==> src/rtl/shreg_pkg.sv <==
// Shared types and constants for the universal shift register and its burst controller.
package shreg_pkg;

    typedef enum logic [1:0] {
        MODE_HOLD = 2'b00,
        MODE_SHR  = 2'b01,
        MODE_SHL  = 2'b10,
        MODE_LOAD = 2'b11
    } mode_e;

    typedef enum logic [1:0] {
        ST_IDLE  = 2'b00,
        ST_BURST = 2'b01,
        ST_FIN   = 2'b10
    } state_e;

    localparam logic DIR_R = 1'b0;
    localparam logic DIR_L = 1'b1;

endpackage

==> src/rtl/shreg_burst_ctrl.sv <==
// Burst sequencer: counts down a clamped number of shifts, then pulses done from FIN.
module shreg_burst_ctrl
    import shreg_pkg::*;
#(
    parameter int unsigned WIDTH = 8,
    parameter int unsigned LEN_W = $clog2(WIDTH + 1)
) (
    input  logic             clk,
    input  logic             reset,
    input  logic             start,
    input  logic             dir,
    input  logic [LEN_W-1:0] len,
    output logic             shift_en,
    output logic             shift_dir,
    output logic             idle,
    output logic             busy,
    output logic             done
);

    localparam logic [LEN_W-1:0] WIDTH_LEN = LEN_W'(WIDTH);

    state_e           state_q;
    state_e           state_d;
    logic [LEN_W-1:0] count_q;
    logic [LEN_W-1:0] count_d;
    logic             dir_d;

    // Next-state and counter update
    always_comb begin
        state_d = state_q;
        count_d = count_q;
        dir_d   = shift_dir;
        case (state_q)
            ST_IDLE: begin
                if (start) begin
                    if (len == '0) begin
                        state_d = ST_FIN;
                    end else begin
                        state_d = ST_BURST;
                        dir_d   = dir;
                        count_d = (len > WIDTH_LEN) ? WIDTH_LEN : len;
                    end
                end
            end
            ST_BURST: begin
                // Leaving at count 1 means the counter can never step below zero
                if (count_q <= LEN_W'(1)) begin
                    state_d = ST_FIN;
                    count_d = '0;
                end else begin
                    count_d = count_q - LEN_W'(1);
                end
            end
            ST_FIN: begin
                state_d = ST_IDLE;
            end
            default: begin
                state_d = ST_IDLE;
                count_d = '0;
            end
        endcase
    end

    // State register with status flags registered from the next state
    always_ff @(posedge clk) begin
        if (reset) begin
            state_q   <= ST_IDLE;
            count_q   <= '0;
            shift_dir <= DIR_R;
            shift_en  <= 1'b0;
            idle      <= 1'b1;
            busy      <= 1'b0;
            done      <= 1'b0;
        end else begin
            state_q   <= state_d;
            count_q   <= count_d;
            shift_dir <= dir_d;
            shift_en  <= (state_d == ST_BURST);
            idle      <= (state_d == ST_IDLE);
            busy      <= (state_d == ST_BURST);
            done      <= (state_d == ST_FIN);
        end
    end

endmodule

==> src/rtl/univ_shift_reg.sv <==
// Universal shift register: hold / shift-right / shift-left / load, plus a timed burst engine.
module univ_shift_reg
    import shreg_pkg::*;
#(
    parameter int unsigned           WIDTH     = 8,
    parameter logic [WIDTH-1:0]      RESET_VAL = '0,
    parameter int unsigned           LEN_W     = $clog2(WIDTH + 1)
) (
    input  logic             clk,
    input  logic             reset,
    input  logic             en,
    input  logic [1:0]       mode,
    input  logic [WIDTH-1:0] d,
    input  logic             sin_r,
    input  logic             sin_l,
    input  logic             start,
    input  logic             dir,
    input  logic [LEN_W-1:0] len,
    output logic [WIDTH-1:0] q,
    output logic             sout_r,
    output logic             sout_l,
    output logic             busy,
    output logic             done
);

    logic             shift_en;
    logic             shift_dir;
    logic             idle;
    logic [WIDTH-1:0] q_next;
    logic [WIDTH-1:0] q_shr;
    logic [WIDTH-1:0] q_shl;

    shreg_burst_ctrl #(
        .WIDTH (WIDTH),
        .LEN_W (LEN_W)
    ) u_ctrl (
        .clk       (clk),
        .reset     (reset),
        .start     (start),
        .dir       (dir),
        .len       (len),
        .shift_en  (shift_en),
        .shift_dir (shift_dir),
        .idle      (idle),
        .busy      (busy),
        .done      (done)
    );

    assign q_shr  = {sin_r, q[WIDTH-1:1]};
    assign q_shl  = {q[WIDTH-2:0], sin_l};
    assign sout_r = q[0];
    assign sout_l = q[WIDTH-1];

    // Burst shifts win; manual ops apply only in idle and never on a start cycle
    always_comb begin
        q_next = q;
        if (shift_en) begin
            q_next = (shift_dir == DIR_L) ? q_shl : q_shr;
        end else if (idle && !start && en) begin
            case (mode)
                MODE_HOLD: q_next = q;
                MODE_SHR:  q_next = q_shr;
                MODE_SHL:  q_next = q_shl;
                MODE_LOAD: q_next = d;
                default:   q_next = q;
            endcase
        end
    end

    always_ff @(posedge clk) begin
        if (reset) begin
            q <= RESET_VAL;
        end else begin
            q <= q_next;
        end
    end

endmodule
==> config.mk <==
export PLATFORM = ihp-sg13g2
export DESIGN_NAME = univ_shift_reg
export DESIGN_NICKNAME = d
export VERILOG_FILES = /design/src/rtl/shreg_pkg.sv /design/src/rtl/shreg_burst_ctrl.sv /design/src/rtl/univ_shift_reg.sv
export SDC_FILE = /design/constraint.sdc
export NUM_CORES = 1
export LEC_CHECK = 0
export BUFFER_PORTS_ARGS = -buffer_cell sg13g2_buf_2
export CORE_MARGIN = 17
export CORE_UTILIZATION = 51
export DETAILED_ROUTE_END_ITERATION = 8
export PLACE_DENSITY = 0.81
export SETUP_SLACK_MARGIN = 0.5
export SLEW_MARGIN = 40
export SYNTH_ARGS = -nofsm -noshare
export SYNTH_HDL_FRONTEND = slang
export SYNTH_SLANG_ARGS = --single-unit
==> constraint.sdc <==
create_clock -name clk -period 1.1 [get_ports clk]
set_input_delay 0.11 -clock clk [delete_from_list [all_inputs] [get_ports clk]]
set_output_delay 0.11 -clock clk [all_outputs]
set_load 0.01 [all_outputs]
# After elaboration in Yosys (flattened, before gate mapping)
# Cells that the tools add are included.
[classes] add_sub_neg=1 n_lt_le_gt_ge=2 eq_ne=10 n_mux=13 bitwise_logic=2 n_reduce_logical=11
[ops] cell="$mux W8" count=3
[ops] cell="$pmux W8 S3" count=1
[ops] cell="$mux W4" count=4
[ops] cell="$pmux W4 S3" count=1
[ops] cell="$eq A2 B2 Y1 const B" count=4
[ops] cell="$eq A2 B1 Y1 const B" count=3
[ops] cell="$logic_not A2 Y1" count=3
[ops] cell="$mux W2" count=3
[ops] cell="$reduce_and A3 Y1" count=2
[ops] cell="$gt A4 B4 Y1 const B" count=1
[ops] cell="$le A4 B1 Y1 const B" count=1
[ops] cell="$logic_not A4 Y1" count=1
[ops] cell="$ne A2 B2 Y1 const B" count=2
[ops] cell="$pmux W2 S2" count=1
[ops] cell="$sub A4 B1 Y4 const B" count=1
[ops] cell="$logic_and A1 B1 Y1" count=2
[ops] cell="$ne A2 B1 Y1 const B" count=1
[ops] cell="$not A1 Y1" count=2
[ops] cell="$reduce_and A2 Y1" count=1
[ops] cell="$reduce_bool A2 Y1" count=1
[ops] cell="$logic_not A1 Y1" count=1
[word_totals] regBits=18 in_bits=21 output_inout_bits=12 elab_cells=46

# Logic depth before layout (Yosys ltp)
[depth] word_depth=5 mapped_depth=6 depth_no_buf=4

# By module
# From an unflattened synthesis, not the netlist that was laid out.
[hier_totals] hier_cells=164 area_unflattened_um2=2447.6
[modules_own_cells] mod="univ_shift_reg" instances=1 cells_each=111 area_each_um2=1613.0 seq_area_each_um2=391.9
[modules_own_cells] mod="shreg_burst_ctrl" instances=1 cells_each=53 area_each_um2=834.6 seq_area_each_um2=391.9

# Least setup slack after synthesis
# OpenSTA, ideal clock, no wires.
[synth_path] path_type="reg2reg" start="reg u_ctrl.idle" end="reg q[0]" setup_time_ns=0.128 t_arrival_ns=0.762 t_required_ns=0.972 setup_slack_ns=0.210 stages_incl_launch_ff=6 n_path_buf=1 synth_period_minus_slack_ns=0.890 path_cell_list="dfrbpq_1 > nand3b_1 > o21ai_1 > buf_8 > nand3b_1 > o21ai_1"
[synth_via] elab_chain_cells=4
[synth_rtl] item="start, declared" line_no="shreg_burst_ctrl.sv:15" rtl="output logic idle,"
[synth_rtl] item="start signal, assigned" line_no="shreg_burst_ctrl.sv:79" rtl="idle <= (state_d == ST_IDLE);"
[synth_rtl] item="$logic_and A1 B1 Y1 (2 in series)" line_no="univ_shift_reg.sv:59" rtl="end else if (idle && !start && en) begin"
[synth_rtl] item="$reduce_bool A2 Y1 (no line)"
[synth_rtl] item="$reduce_and A2 Y1 (no line)"
[synth_rtl] item="end signal, assigned" line_no="univ_shift_reg.sv:74" rtl="q <= q_next;"
[synth_rtl] item="end, declared" line_no="univ_shift_reg.sv:19" rtl="output logic [WIDTH-1:0] q,"
# No other way between the ends.
# A chain may end at the register's enable or synchronous reset.

==> results.yml <==
worst_setup_path:
  crit_slowest_cell: "dfrbpq_2"
  start_kind: "flip-flop"
  critPathMaxFanout: 6
  cp_cell_sequence: "buf_2 -> buf_8 -> nor3_2 -> nand2_1 -> a21o_1 -> a21oi_1"
  required_ns: 1.17
  crit_buf_inv: 2
  critical_path_class: "flip-flop to flip-flop"
  crit_family: "flip-flops"
  cp-end-kind: "flip-flop"
  critPathArrivalTime_ns: 0.97
  cp_slowest_stage_delay_ns: 0.23
grt:
  grt_pass1_wl_um: 8150
  antenna_found_initial: 0
  grt_max_degree: 9
  grt_overflow_total: 0
  track_usage_pct: 7.592
  grt_pass1_vias: 1348
pwr:
  power.switching_uw: 377.2
  switching_share_pct: 24.19
  vdd.ir_drop.worst_v: 0.003472
  seqPwrFrac_pct: 57.1
  combinationalPowerShare_pct: 25.6
  clockPowerShare_pct: 17.3
  p_leak_nw: 81.56
  powerDensity_nw_per_um2: 525.4
  p_int_mw: 1.182
clock_tree:
  cts_buffers: 5
  numClockSinks: 16
  cts_max_path_buffers: 2
  clk_pin_slew_ns: 0.05
  clk_latency_ns: 0.20
  clockRootBuffer: "buf_2"
  cts_max_level: 2
  cts_tree: "done"
  hold_buffers: 0
sta:
  final.min_clock_period_ns: 0.9097
  slew_viol_final: 0
  max_freq_mhz: 1099
  slew_headroom_pct: 86.46
  post-route-period-util_pct: 82.70
  setup-tns-final_ns: 0
  hold_viol: 0
  finClkSkew_ns: 0.01623
  tightestPinTransition_ns: 0.3396
  drv_fanout: 0
  rsz0062_at_grt: "yes"
  finalSetupViolCount: 0
floorplan:
  die_area_um2: 9868
  tapCellCount: 0
  die_w_um: 99.34
  start_util_pct: 55.56
  die_y_um: 99.34
  row_count: 16
  io_pins: 33
  core_um2: 3919
worst_hold_path:
  min_path_type: "input port to flip-flop"
placement:
  dp_hpwl_um: 3720
  io_buffers: 32
  placed_area_um2: 2580
  gp_congestion: 0.5291
routing:
  drt_iter0_drc: 145
  wl_per_cell_um: 24.33
  num_vias: 1404
  ant_nets: 0
  vias_per_cell: 6.158
  dr.pass1.iters: 4
  drt_wl_total_um: 5547
  drc: 0
cells_and_area:
  fillers: 180
  design_area_um2: 2968
  multi_input_area_um2: 1279
  syn2layout_area_growth_pct: 36.33
  final_nets: 248
  regArea_um2: 803.8
  layout-drive-gt1-share_pct: 34.21
  diodes: 0
logic_synthesis:
  synthCells: 156
  netlist_area_um2: 2177
  yosys_warnings: 1
  yosysSeqAreaShare_pct: 36.00
  postSynthAreaPerCell_um2: 13.96
  ys_types: 23
  synth-seq-cells: 16
outcome:
  outcome: "finished, final reports clean"
flow_run:
  maxCapViolCount: 0
==> registers in the layout (all words and copies together) (netlist names) <==
signal,cells
q,8
u_ctrl.count_q,4
u_ctrl.busy,1
u_ctrl.idle,1
u_ctrl.shift_dir,1
u_ctrl.state_q,1
==> routing by layer <==
| metal | wire (µm) | share of wire [%] | track usage [%] |
|---|---|---|---|
| Metal4 | 409 | 7.4 | 0 |
| Metal3 | 2245 | 40 | 11.48 |
| Metal2 | 2892 | 52 | 19.95 |
| Metal5 | 0 | 0 | 0 |
==> stage by stage <==
stage | hold WS (ns) | setup WS [ns] | util [%] | power, mW | instances
final | 0.09179 | 0.1903 | 75.74 | 1.560 | 228
after global routing | 0.09901 | 0.1403 | 75.74 | 1.616 | 228
after CTS | 0.08856 | 0.2308 | 71.71 | 1.491 | 223
after detailed placement | 0.2832 | 0.1400 | 65.83 | 1.194 | 205
after global placement | 0.2703 | 0.1921 | 65.83 | 1.181 | 205
after floorplan | 0.1838 | 0.2101 | - | 1.104 | 171
==> power by group through the flow <==
stage	Clock, mW	Sequential (mW)	Combinational [mW]
5_1_grt	0.289	0.895	0.432
3_5_place_dp	0	0.891	0.303
2_1_floorplan	0	0.890	0.214
6_report	0.269	0.891	0.399
3_3_place_gp	0	0.889	0.292
4_1_cts	0.266	0.887	0.339
==> cell families (layout without fill, tap and decap cells) <==
logic type                count (synthesis)  after routing  synth area share [%]
and+or+nand+nor                          77             77                 34.42
other                                     1             16                0.3334
DFF                                      16             16                 36.00
muxes                                     7              7                 5.834
AOI/OAI and AO/OA                        34             34                 15.49
buffers and inverters                    20             77                 7.251
xor gates and xnor gates                  1              1                0.6667
==> synthesized netlist by cell type <==
cell type,number,area (µm²)
nor2b_1,7,63.50
or4_1,1,14.52
nand2b_1,15,136.1
nor2_2,1,10.89
o21ai_1,13,117.9
xnor2_1,1,14.52
inv_1,11,59.88
a22oi_1,6,65.09
nand3_1,11,99.79
nand3b_1,10,127.0
a221oi_1,1,14.52
a21o_1,2,25.40
tiehi,1,7.258
dfrbpq_1,16,783.8
buf_1,7,50.80
mux2_1,7,127.0
nor3_1,4,36.29
or3_2,8,116.1
nor2_1,9,65.32
a21oi_1,11,99.79
a21oi_2,1,14.52
nand2_1,11,79.83
buf_8,2,47.17
==> layout make-up <==
type / count / area share (%)
repair buffers: 58 / 21.58
clock buffers: 8 / 2.262
flip-flops and latches: 16 / 27.08
tie cells: 16 / 3.912
multi-input cells: 119 / 43.09
inverters: 11 / 2.078
==> worst reg2reg max path, stage delays in order, from the launching register on <==
cell and delay, ns:
dfrbpq_2 0.23, buf_2 0.10, buf_8 0.08, nor3_2 0.11, nand2_1 0.09, a21o_1 0.12, a21oi_1 0.06
==> layout by cell type, fill, tap and decap left out <==
| cell | count |
|---|---|
| buf_1 | 20 |
| nor3_2 | 3 |
| a21oi_1 | 9 |
| a21oi_2 | 3 |
| mux2_1 | 7 |
| nand3b_1 | 10 |
| nand3_1 | 11 |
| dfrbpq_2 | 11 |
| nor2_1 | 8 |
| buf_2 | 36 |
| nor2_2 | 2 |
| a21o_1 | 2 |
| buf_8 | 10 |
| a221oi_1 | 1 |
| a22oi_1 | 6 |
| nor2b_2 | 4 |
| nor2b_1 | 3 |
| inv_2 | 1 |
| nand2_1 | 11 |
| inv_1 | 10 |
| or4_1 | 1 |
| or3_2 | 8 |
| dfrbpq_1 | 5 |
| xnor2_1 | 1 |
| o21ai_1 | 13 |
| nand2b_1 | 15 |
| nor3_1 | 1 |
| tiehi | 16 |
==> final timing paths <==
check / startpoint / end / slack (ns) / cells past startpoint
hold / removal: start / u_ctrl.idle / 0.09 / 2
hold reg to reg: u_ctrl.count_q[2] / u_ctrl.count_q[2] / 0.35 / 2
setup reg to reg: u_ctrl.busy / u_ctrl.count_q[1] / 0.19 / 6
setup / recovery: u_ctrl.busy / u_ctrl.count_q[1] / 0.19 / 6
==> repair_timing <==
action,in CTS,in global routing
endpoints found under the setup margin,27,28
setup buffers,10,5
pin swaps,7,6
gates resized for setup,21,13
(Power assumes the default switching activity.)
